File: src/rtl/alu_issue_stage.sv
// Purpose : command FIFO plus issue FSM in front of the 4-bit combinational ALU; captures and returns its 8-bit result.
// Latency : push at edge N -> operands issued at N+1 -> oRES_VALID high after N+2; one result per 2 cycles sustained.
// Backpr. : oRES_VALID/oRESULT held until iRES_READY; oCMD_READY drops only when FIFO_DEPTH entries are buffered.
//
// Ports:
//   iCLK, iRSTn                          clock, asynchronous active-low reset
//   iCMD_VALID/oCMD_READY, iCMD_A/B/INST command push handshake and payload
//   oALU_A/B/INST, iALU_RESULT           registered operands to the ALU, combinational result back
//   oRES_VALID/iRES_READY, oRESULT,
//   oRES_INST, oDZ                       result return handshake and payload
//   oBUSY                                FIFO non-empty or a command in flight
// Build option: define ALU_DIVZERO_CHK_EN to force 8'hFF and raise oDZ on divide/modulo by zero.

module alu_issue_stage #(
    parameter int FIFO_DEPTH = 4
) (
    input  logic       iCLK,
    input  logic       iRSTn,
    input  logic       iCMD_VALID,
    output logic       oCMD_READY,
    input  logic [3:0] iCMD_A,
    input  logic [3:0] iCMD_B,
    input  logic [3:0] iCMD_INST,
    output logic [3:0] oALU_A,
    output logic [3:0] oALU_B,
    output logic [3:0] oALU_INST,
    input  logic [7:0] iALU_RESULT,
    output logic       oRES_VALID,
    input  logic       iRES_READY,
    output logic [7:0] oRESULT,
    output logic [3:0] oRES_INST,
    output logic       oDZ,
    output logic       oBUSY
);

    localparam int PW = $clog2(FIFO_DEPTH);
    localparam int CW = $clog2(FIFO_DEPTH + 1);

    localparam logic [1:0] S_IDLE = 2'd0;
    localparam logic [1:0] S_EXEC = 2'd1;
    localparam logic [1:0] S_HOLD = 2'd2;

    typedef struct packed {
        logic [3:0] a;
        logic [3:0] b;
        logic [3:0] inst;
    } cmd_t;

    cmd_t          r_mem [FIFO_DEPTH];
    logic [PW-1:0] r_wptr;
    logic [PW-1:0] r_rptr;
    logic [CW-1:0] r_cnt;
    logic [1:0]    r_state;
    logic [3:0]    r_alu_a;
    logic [3:0]    r_alu_b;
    logic [3:0]    r_alu_inst;
    logic [7:0]    r_result;
    logic [3:0]    r_res_inst;
    logic          r_res_vld;
    logic          r_dz;

    logic          w_push;
    logic          w_pop;
    logic          w_nonempty;
    logic          w_dz;
    logic [7:0]    w_res;
    cmd_t          w_head;

    assign w_nonempty = (r_cnt != '0);
    assign oCMD_READY = (r_cnt != CW'(FIFO_DEPTH));
    assign w_push     = iCMD_VALID & oCMD_READY;
    // Pop decision uses only the registered count, so a push into an empty
    // FIFO cannot be popped in the same cycle.
    assign w_pop      = w_nonempty &
                        ((r_state == S_IDLE) | ((r_state == S_HOLD) & iRES_READY));
    assign w_head     = r_mem[r_rptr];

`ifdef ALU_DIVZERO_CHK_EN
    // Opcodes 3 (DIV) and 4 (MOD) with a zero divisor return a saturated value.
    assign w_dz  = ((r_alu_inst == 4'h3) || (r_alu_inst == 4'h4)) && (r_alu_b == 4'h0);
    assign w_res = w_dz ? 8'hFF : iALU_RESULT;
`else
    assign w_dz  = 1'b0;
    assign w_res = iALU_RESULT;
`endif

    // Storage array carries no reset: entries are only read after being written,
    // and the pointer reset already discards stale contents.
    always_ff @(posedge iCLK) begin
        if (w_push) begin
            r_mem[r_wptr] <= '{a: iCMD_A, b: iCMD_B, inst: iCMD_INST};
        end
    end

    always_ff @(posedge iCLK or negedge iRSTn) begin
        if (!iRSTn) begin
            r_wptr <= '0;
            r_rptr <= '0;
            r_cnt  <= '0;
        end else begin
            if (w_push) r_wptr <= r_wptr + PW'(1);
            if (w_pop)  r_rptr <= r_rptr + PW'(1);
            case ({w_push, w_pop})
                2'b10:   r_cnt <= r_cnt + CW'(1);
                2'b01:   r_cnt <= r_cnt - CW'(1);
                default: r_cnt <= r_cnt;
            endcase
        end
    end

    always_ff @(posedge iCLK or negedge iRSTn) begin
        if (!iRSTn) begin
            r_state    <= S_IDLE;
            r_alu_a    <= '0;
            r_alu_b    <= '0;
            r_alu_inst <= '0;
            r_result   <= '0;
            r_res_inst <= '0;
            r_res_vld  <= 1'b0;
            r_dz       <= 1'b0;
        end else begin
            if (w_pop) begin
                r_alu_a    <= w_head.a;
                r_alu_b    <= w_head.b;
                r_alu_inst <= w_head.inst;
            end
            case (r_state)
                S_IDLE: begin
                    if (w_pop) r_state <= S_EXEC;
                end
                S_EXEC: begin
                    r_result   <= w_res;
                    r_res_inst <= r_alu_inst;
                    r_dz       <= w_dz;
                    r_res_vld  <= 1'b1;
                    r_state    <= S_HOLD;
                end
                S_HOLD: begin
                    if (iRES_READY) begin
                        r_res_vld <= 1'b0;
                        r_state   <= w_pop ? S_EXEC : S_IDLE;
                    end
                end
                default: r_state <= S_IDLE;
            endcase
        end
    end

    assign oALU_A     = r_alu_a;
    assign oALU_B     = r_alu_b;
    assign oALU_INST  = r_alu_inst;
    assign oRESULT    = r_result;
    assign oRES_INST  = r_res_inst;
    assign oRES_VALID = r_res_vld;
    assign oDZ        = r_dz;
    assign oBUSY      = w_nonempty | (r_state != S_IDLE);

endmodule

File: config.mk
export PLATFORM = asap7
export DESIGN_NAME = alu_issue_stage
export DESIGN_NICKNAME = d
export VERILOG_FILES = /design/src/rtl/alu_issue_stage.sv
export SDC_FILE = /design/constraint.sdc
export NUM_CORES = 1
export LEC_CHECK = 0
export BUFFER_PORTS_ARGS = -buffer_cell BUFx2_ASAP7_75t_R
export CORE_ASPECT_RATIO = 1.1
export CORE_MARGIN = 1
export CORE_UTILIZATION = 40
export CORNER = WC
export CTS_CLUSTER_DIAMETER = 30
export CTS_CLUSTER_SIZE = 10
export DETAILED_ROUTE_END_ITERATION = 8
export GPL_TIMING_DRIVEN = 1
export MAX_ROUTING_LAYER = M5
export PLACE_DENSITY = 0.62
export SLEW_MARGIN = 5
export SYNTH_ARGS = -nofsm -noshare
export SYNTH_HDL_FRONTEND = slang
export SYNTH_SLANG_ARGS = --single-unit
File: constraint.sdc
# times in ps, capacitances in fF
create_clock -name iCLK -period 850 [get_ports iCLK]
set_input_delay 170 -clock iCLK [delete_from_list [all_inputs] [get_ports iCLK]]
set_output_delay 170 -clock iCLK [all_outputs]
set_load 1 [all_outputs]
# Word-level counts from Yosys, hierarchy flattened

Memories as Yosys holds them, arrays and structs flattened. A register that Yosys moved wholly into a read port is not among the register bits.
Cells that the tools add are included.

Reductions and logical operators: 8
Bitwise gates (word level): 5
Muxes and demuxes: 9
Eq/ne operators: 7
$add $sub $neg: 4

Operators by type and width:

| kind                                                                  | number |
|---|---|
| 2-bit case mux with 3 select lines                                    | 1 |
| 3-bit case mux with 2 select lines                                    | 1 |
| 2-bit nonzero test                                                    | 3 |
| 2-bit by 1-bit adder with 2-bit output, second input constant         | 2 |
| 2-bit by 1-bit equality test with 1-bit output, second input constant | 2 |
| 2-bit equality test, second input constant                            | 2 |
| 1-bit two-way mux                                                     | 4 |
| 2-bit two-way mux                                                     | 2 |
| 2-bit inequality test, second input constant                          | 2 |
| 2-bit AND reduction                                                   | 2 |
| 3-bit by 1-bit adder with 3-bit output, second input constant         | 1 |
| 1-bit AND                                                             | 3 |
| 3-bit inequality test, second input constant                          | 1 |
| 3-bit nonzero test                                                    | 1 |
| 3-bit by 1-bit subtractor with 3-bit output, second input constant    | 1 |
| 2-bit zero test                                                       | 1 |
| 1-bit OR                                                              | 2 |
| 1-bit case mux with 2 select lines                                    | 1 |
| 1-bit zero test                                                       | 1 |

Memories: 1
Bits in writable memories: 48
Input port bits: 24
Register bits: 22
Output and inout bits: 28

Memory list:

| memory | depth | width | read ports | clocked after memory_dff | write ports | RTL line | text |
|---|---|---|---|---|---|---|---|
| r_mem  | 4     | 12    | 1          | 1                        | 1           | 49       | `cmd_t r_mem [FIFO_DEPTH];` |

# Longest topological paths before layout

Gate-level depths: netlist of the first run.

Depth after elaboration: 7
Gate-level depth with buffers: 7
Mapped depth without buffers: 4

# Worst setup path after synthesis of the first run

No wires, ideal clock.

Path type: register to output
Start point: register r_state[1]
End point: output port oBUSY
Buffers on the path: 2
Data arrival time: 231.2 ps
Path slack: 448.8 ps
Cell stages (with the launch flop): 5
Cell sequence: DFFASRHQNx1 -> BUFx6f -> BUFx2 -> AND5x1 -> INVx1

Cells in the longest elaborated chain, start to end: 2

Ends and longest elaborated chain:

| element                  | RTL line | text |
|---|---|---|
| start: declaration       | 53       | `logic [1:0] r_state;` |
| start signal: assignment | 141      | `r_state <= w_pop ? S_EXEC : S_IDLE;` |
| 2-bit nonzero test       | 156      | `assign oBUSY = w_nonempty \| (r_state != S_IDLE);` |
| 1-bit OR                 | 156      |  |
| end: declaration         | 33       | `output logic oBUSY` |

No other way between the ends.

# Final worst setup path of the first run

Ends and elaborated chain as after synthesis.

==> metrics.txt, run 1 <==
outcome finished clean; R2R depth 3; P&R area growth vs syn 11.72%; total CTS buffers 9; r2r endpoint r_mem[1][6]$_DFFE_PP_; proportion of layout cells with a drive suffix above 1 between 20 and 30%; H-tree Lvls 3; Reg-to-Reg Start r_wptr[0]$_DFFE_PN0P_; Critical Path End Type output pin; Syn Std Cell Area 55.51 um2; DRT iter0 DRCs 90; setup repair bufs after CTS 0; clock buffer depth 2; Worst-Margin Slew 238.1 ps; num ports 52; setup_tns 0 ps; global-route wire length before repair around 1600 um; max-slew headroom at the worst pin 25.59%; M2 Wirelength 421 um; commonest non-fill, non-tap cell in the layout INVx1; Resized cells post-CTS 0; maxcap violations 0; # hold bufs at CTS 0; setup violators final 0; Max Freq ~1.8 GHz; synth unique cells 31; Worst Path Required 680 ps; pre-CTS WS 378.8 ps; Final Critical Period 566.0 ps; Worst Skew 7.137 ps; Hold WC Path Type flip-flop to flip-flop; synthesized area per cell 0.1347 um2; leakage power 588.7 nW; Final Cell Area 62.01 um2; Port Buffers 50; Yosys reg bits 82; Die Ht 14.35 um; pwr/cell area 7749 nW/um2; routed length on M3 430 um; routed length on M4 90 um; # clock sinks 82; Layout Nets 504; core box area 135.8 um2; GR Util All Layers 8.618%; largest net degree at the start of global routing 39; routed len/inst 1.703 um; Syn. warnings 1; routability cong. 0.5771; Vias/cell about 6.1; r2r setup slk 374 ps; CTS tree built; hold path cells 1; clock latency on the worst-skew pair 92 ps; post-DP HPWL 713.2 um; Hold Violations, Final 0; Hold Slack 84.50 ps; CP Class flip-flop to output pin; RSZ-0062 raised after global routing no; First-pass DRT Iterations 4; starting density of the core between 40% and 50%; Max Slew Vio Count 0; worst setup margin 284.0 ps; Post-DRT Antenna Nets 0; die area approximately 190 um2; Worst VDD drop 2872 uV; Die W 13.23 um; final period utilization 66.58%; top_reg_cell synth DFFHQNx1; Worst Min Path Start oRES_VALID$_DFFE_PN0P_; antenna cells 0; Worst Hold End oRES_VALID$_DFFE_PN0P_; std cell rows 45; total chip power 0.4805 mW; detailed-route via count 3505; Synth async-reset ratio 41.46%; most frequent cells in the layout INVx1 (71), BUFx2 (53), AO21x1 (49), DFFHQNx1 (48); DP Area 60.07 um2; CTS root buffer BUFx4; number of global-route vias before repair 3290; crit path max fanout 18; sequential element share of the synthesized area 48.44%; DRC 0; post-synthesis cell count 412; CP arrival 396 ps; WL final around 1000 um; clk slew on worst S/H paths 38 ps; total gr overflow 0; Startpoint Class flip-flop
kinds of logic (layout without fill, tap and decap cells):
kind of cell           Yosys count  after routing  share of synthesized area (%)
AO/OA/AOI/OAI                  111            111                          19.94
AND/OR/NAND/NOR                111            111                          18.05
buffers and inverters          100            140                          11.64
flip-flops                      82             82                          48.44
XOR/XNOR                         6              6                          1.786
other                            2             35                         0.1576
routing by layer:
layer  vias up  part of all wire (%)  GRT usage, %
M1        1431                     -             -
M2        1864                    43         16.14
M3         177                    44         11.99
M4          33                   9.2         1.704
M5           0                   3.7         2.843
M6           0                     0             -
M7           -                     0             -
layout make-up:
| cell class | count | area (um2) |
|---|---|---|
| tap | 90 | 2.624 |
| timing repair buffer | 52 | 3.791 |
| inverter | 72 | 3.164 |
| multi-input combinational | 228 | 22.07 |
| fill | 734 | 73.80 |
| sequential | 82 | 26.89 |
| clock inverter | 1 | 0.07290 |
| clock buffer | 15 | 1.866 |
| tie | 35 | 1.531 |
cells in the mapped netlist, types with 2 or more instances:
| cell | count | share of area, % |
|---|---|---|
| BUFx3 | 6 | 0.95 |
| DFFASRHQNx1 | 34 | 23 |
| BUFx6f | 7 | 1.8 |
| AO21x1 | 49 | 7.7 |
| BUFx12f | 3 | 1.4 |
| OR2x2 | 2 | 0.32 |
| AO21x2 | 12 | 2.2 |
| NAND2x1 | 28 | 4.4 |
| BUFx4f | 2 | 0.42 |
| OR3x1 | 13 | 2.0 |
| XNOR2x2 | 4 | 1.2 |
| OA21x2 | 19 | 3.5 |
| AND3x1 | 34 | 5.4 |
| BUFx2 | 10 | 1.3 |
| OA211x2 | 28 | 5.9 |
| INVx1 | 71 | 5.6 |
| NAND2x2 | 2 | 0.53 |
| DFFHQNx1 | 48 | 25 |
| NOR2x1 | 27 | 4.3 |
| XNOR2x1 | 2 | 0.63 |
worst max-delay path: stages (launching register included):
cell         delay, ps
DFFASRHQNx1        172
AND5x1              87
INVx1               14
BUFx2               29
how the worst max path moves through the flow:
stage	start	slack (ps)	to
detailed placement	r_wptr[0]$_DFFE_PN0P_	379	r_mem[1][6]$_DFFE_PP_
global placement	r_state[1]$_DFFE_PN0P_	389	oBUSY
CTS	r_state[1]$_DFFE_PN0P_	280	oBUSY
floorplan	r_state[1]$_DFFE_PN0P_	449	oBUSY
global route	r_state[1]$_DFFE_PN0P_	263	oBUSY
finish	r_state[1]$_DFFE_PN0P_	284	oBUSY
stage by stage:
step,utilization [%],cells
finish,45.66,575
global route,45.66,575
CTS,45.66,575
detailed placement,44.23,559
global placement,44.23,559
floorplan,-,445
power by group:
group / switching [mW] / total [mW] / internal (mW)
combinational: 0.102 / 0.220 / 0.118
clock: 0.0288 / 0.0608 / 0.0320
sequential: 0.0304 / 0.200 / 0.169
state kept, by name, summed over array words and instances, names as in the netlist:
| signal | cells |
|---|---|
| oRES_VALID | 1 |
| r_cnt | 3 |
| oALU_B | 4 |
| oRES_INST | 4 |
| oRESULT | 8 |
| r_state | 2 |
| r_mem | 48 |
| oALU_A | 4 |
| r_rptr | 2 |
| oALU_INST | 4 |
| r_wptr | 2 |
(Power assumes the default switching activity.)
==> inputs of run 2 (changes only) <==
PLACE_DENSITY = 0.64   (was 0.62)
clock period = 470 ps   (was 850 ps; I/O delays follow)
==> run 2 against run 1 <==
Net effect: worst hold slack worse by 50 ps; count of clock-buffer cells in the layout down 2; global-route usage down 0.12 points; setup slack worse by 260 ps; clock skew up 0.20 ps; via count about the same; first-iteration DRC count down 3.3%; power up 83%; non-clock buffer count up 7; design area up 1.0%; critical path type unchanged.
==> metrics.txt, run 2 (synthesis results as in run 1) <==
largest net degree at the start of global routing 35; CP Class flip-flop to output pin; # hold bufs at CTS 0; die area 189.9 um2; H-tree Lvls 3; num ports 52; WL final 979 um; Switching Fraction ~34%; Resized cells post-CTS 0; RSZ-0062 raised after global routing no; Die Ht 14.35 um; CP arrival 351 ps; Final Critical Period 445.3 ps; Max Freq between 2 and 2.5 GHz; CP Cell Sequence AND5x1, INVx1, BUFx2; Critical Path End Type output pin; max reg flops 48; Slowest-stage cell, CP DFFASRHQNx1; global-route wire length before repair about 1600 um; clock latency on the worst-skew pair 94 ps; Clock power frac approximately 13%; pwr/cell area between 10000 and 15000 nW/um2; final period utilization 94.75%; std cell rows 45; Die W between 10 and 15 um; total CTS buffers 9; starting density of the core between 40% and 50%; setup_tns 0 ps; proportion of layout cells with a drive suffix above 1 between 20% and 30%; leakage power 599.7 nW; combinational share of power 46.4%; Post-DRT Antenna Nets 0; outcome finished clean; Switching Power 0.2968 mW; number of global-route vias before repair 3341; P&R area growth vs syn 12.87%; # clock sinks about 80; Max Slew Vio Count 0; DRC 0; Port Buffers 50; Vias/cell 6.021; First-pass DRT Iterations 3; routed len/inst approximately 1.7 um; post-DP HPWL 707.4 um; Top reg by flops r_mem; crit path max fanout 9; antenna cells 0; Startpoint Class flip-flop; maxcap violations 0; most frequent cells in the layout INVx1 (71), BUFx2 (58), AO21x1 (49), DFFHQNx1 (48); Hold WC Path Type primary input to flip-flop; Layout Nets 511; Worst Skew 7.335 ps; Worst Path Required roughly 380 ps; Buf/Inv on CP 2; clock buffer depth 2; Top delay family on crit path flip-flops; commonest non-fill, non-tap cell in the layout INVx1; GR Util All Layers 8.499%; clk slew on worst S/H paths 39 ps; CTS tree built; setup repair bufs after CTS 0; Internal approximately 0.58 mW; CTS root buffer BUFx4; detailed-route via count 3504; CP peak stage delay 136 ps; total gr overflow 0; max-slew headroom at the worst pin between 20% and 30%; setup violators final 0; core box area 135.8 um2; Reg power frac 40.7%; Hold Slack around 34 ps; Worst-Margin Slew between 200 and 250 ps; Hold Violations, Final 0; Worst VDD drop around 4500 uV; DRT iter0 DRCs 87; routability cong. 0.5665
[run 2: cell count changes in the layout (fill, tap and decap cells not counted)]
cell	before	now
BUFx4f	2	1
INVx3	1	3
BUFx4	11	10
BUFx10	0	1
BUFx2	53	58
BUFx6f	0	1
[run 2: final cells by class]
type,count,area (um2)
tie,35,1.531
multi-input combinational,228,22.07
timing repair buffer,59,4.374
sequential,82,26.89
clock inverter,3,0.2187
inverter,72,3.164
clock buffer,13,1.779
tap,90,2.624
fill,705,73.16
[run 2: worst reg2reg max path: cells and delay by family (launching register included)]
family             cells  stage delay (ps)
AOI/OAI and AO/OA      2              138
DFF                    1              130
and+or+nand+nor        2              128
[run 2: power by group through the flow]
stage	logic (mW)	registers [mW]	clock network, mW
after floorplan	0.376	0.354	0
after global placement	0.406	0.364	0
after detailed placement	0.411	0.364	0
after CTS	0.412	0.358	0.115
after global routing	0.434	0.363	0.120
final	0.408	0.358	0.114
[run 2: path summary, 6_finish.rpt]
path	from	to	slack, ps	cells past startpoint
worst max-delay path	r_cnt[2]$_DFFE_PN0P_	oBUSY	25	3
worst min-delay path	iCMD_A[3]	r_mem[3][11]$_DFFE_PP_	34	2
worst max register to register	r_cnt[1]$_DFFE_PN0P_	r_mem[2][5]$_DFFE_PP_	55	4
worst min register to register	oRES_VALID$_DFFE_PN0P_	oRES_VALID$_DFFE_PN0P_	86	1
max in group asynchronous	iRSTn	oRESULT[7]$_DFFE_PN0P_	381	1
min in group asynchronous	iRSTn	oRESULT[5]$_DFFE_PN0P_	37	1
[run 2: stage by stage]
step,instances,setup slack (ps),total power [mW],utilization (%),cell area (um2)
floorplan,445,116.9,0.7299,-,56.95
global placement,566,63.95,0.7702,44.66,60.65
detailed placement,566,55.57,0.7748,44.66,60.65
CTS,582,22.80,0.8848,46.13,62.65
global route,582,7.188,0.9175,46.13,62.65
finish,582,24.67,0.8795,46.13,62.65
[run 2: per-layer routing]
metal  GRT usage [%]  share of wire [%]  vias up  wire length, um
M6                 -                  0        0                0
M3             12.26                 47      125              458
M2             15.77                 45     1903              439
M7                 -                  0        -                0
M4             2.140                5.9       32               58
M5             1.924                2.2        0               22
M1                 -                  -     1444                -
==> inputs of run 3 (changes only) <==
PLACE_DENSITY = 0.7   (was 0.64)
==> run 3 against run 2 <==
Net effect: count of clock-buffer cells in the layout unchanged; critical endpoint unchanged; final cell count decreased by 0.17%; flip-flop and latch count unchanged; power decreased by 1.5%; maximum frequency decreased by 0.48%; non-clock buffer count decreased by 1; largest cell class unchanged; sequential power about the same; design area decreased by 0.49%; worst hold slack improved by 1.4 ps; register-to-register slack improved by 3 ps; critical path type unchanged; first-iteration DRC count increased by 8.0%; die area unchanged.
==> metrics.txt, run 3 (synthesis results as in run 1) <==
RSZ-0062 raised after global routing no; maxcap violations 0; clock buffer depth 2; Critical Path End Type output pin; Top delay family on crit path flip-flops; Port Buffers 50; Worst VDD drop 4999 uV; CP arrival 353 ps; Final Cell Area 62.34 um2; proportion of layout cells with a drive suffix above 1 slightly below 30%; CTS tree built; post-DP HPWL 697.1 um; fillcell total 663; Top reg by flops r_mem; CP Cell Sequence AND5x1, INVx1, BUFx2; most frequent cells in the layout INVx1 (71), BUFx2 (56), AO21x1 (49), DFFHQNx1 (48); total gr overflow 0; Worst Min Path Start iRES_READY; r2r endpoint r_mem[2][9]$_DFFE_PP_; CTS root buffer BUFx4; setup repair bufs after CTS 0; CP peak stage delay 137 ps; # clock sinks 82; Reg power frac 41.3%; antenna cells 0; Hold Violations, Final 0; max reg flops 48; clk slew on worst S/H paths approximately 39 ps; leakage power 595.6 nW; clock latency on the worst-skew pair 92 ps; global-route wire length before repair 1562 um; Hold WC Path Type primary input to flip-flop; Resized cells post-CTS 0; GR Util All Layers 8.222%; pwr/cell area approximately 14000 nW/um2; detailed-route via count 3544; combinational share of power 46.8%; Max Freq 2.235 GHz; CP Class flip-flop to output pin; Layout Utilization 45.90%; final std cells w/o fill 581; Layout Nets between 500 and 600; starting density of the core just over 40%; placed cell count roughly 570; Worst-Margin Slew approximately 230 ps; R2R depth 4; Worst Skew between 6 and 7 ps; Worst Hold End r_state[1]$_DFFE_PN0P_; Startpoint Class flip-flop; outcome finished clean; Slowest-stage cell, CP DFFASRHQNx1; commonest non-fill, non-tap cell in the layout INVx1; Internal 0.5705 mW; std cell rows 45; H-tree Lvls 3; P&R area growth vs syn 12.32%; number of global-route vias before repair around 3300; Post-DRT Antenna Nets 0; First-pass DRT Iterations 3; DP Area 60.58 um2; routed len/inst 1.647 um; Clock power frac 11.9%; DRC 0; Worst Path Required 376 ps; routability cong. a little under 0.6; register area 26.89 um2; largest net degree at the start of global routing 39; total CTS buffers 9; num ports 52; crit path max fanout 9; die area ~190 um2; DRT iter0 DRCs 94; hold path cells 3; setup violators final 0; multi-input logic area 22.07 um2; Vias/cell 6.100; Switching Fraction 34.07%; max-slew headroom at the worst pin 29.11%; setup_tns 0 ps; core box area 135.8 um2; Max Slew Vio Count 0; Die Ht 14.35 um; WL final 957 um; final period utilization 95.20%; Switching Power 0.2951 mW; Die W roughly 13 um; Buf/Inv on CP 2; r2r setup slk around 57 ps; # hold bufs at CTS 0; Reg-to-Reg Start r_cnt[1]$_DFFE_PN0P_; Final Critical Period between 400 and 500 ps
## run 3: cell count changes in the layout (fill, tap and decap cells not counted), sizes merged
cell / delta
BUF: -1
## run 3: worst max path at each step
stage | slack [ps] | cells after the start | endpoint | start
after floorplan | 117 | 4 | r_cnt[1]$_DFFE_PN0P_ | r_cnt[1]$_DFFE_PN0P_
after global placement | 76 | 4 | r_mem[2][2]$_DFFE_PP_ | r_cnt[1]$_DFFE_PN0P_
after detailed placement | 68 | 4 | r_mem[2][0]$_DFFE_PP_ | r_cnt[1]$_DFFE_PN0P_
after CTS | 19 | 3 | oBUSY | r_cnt[2]$_DFFE_PN0P_
after global routing | 8 | 3 | oBUSY | r_cnt[2]$_DFFE_PN0P_
final | 23 | 3 | oBUSY | r_cnt[2]$_DFFE_PN0P_
## run 3: per-stage QoR
stage / setup slack, ps / hold WS [ps] / power, mW
2_1_floorplan: 116.9 / 65.75 / 0.7299
3_3_place_gp: 76.43 / 84.93 / 0.7653
3_5_place_dp: 68.28 / 86.12 / 0.7711
4_1_cts: 19.31 / 31.90 / 0.8702
5_1_grt: 7.569 / 30.99 / 0.9027
6_report: 22.54 / 35.58 / 0.8662
## run 3: final cells by class
cell class / count / share of cell area [%]
Inverter: 72 / 5.075
Multi-Input combinational cell: 228 / 35.41
Clock buffer: 13 / 2.432
Tie cell: 35 / 2.456
Sequential cell: 82 / 43.12
Timing Repair Buffer: 58 / 6.899
Clock inverter: 3 / 0.3976
Tap cell: 90 / 4.210
## run 3: metal layers
layer | GRT usage [%] | up-vias | routed length (um)
M2 | 15.06 | 1908 | 407
M6 | - | 0 | 0
M3 | 12.07 | 165 | 455
M1 | - | 1443 | -
M4 | 1.953 | 28 | 72
M7 | - | - | 0
M5 | 1.903 | 0 | 21
## run 3: power by group through the flow
stage	logic, mW	registers (mW)	clock network (mW)
finish	0.406	0.358	0.103
global route	0.432	0.363	0.109
CTS	0.408	0.358	0.104
detailed placement	0.407	0.364	0
global placement	0.402	0.363	0
floorplan	0.376	0.354	0
## run 3: worst min-delay path, delay by kind of cell
kind          cells  cell delay [ps]
buf+inv           1               24
simple gates      2               37
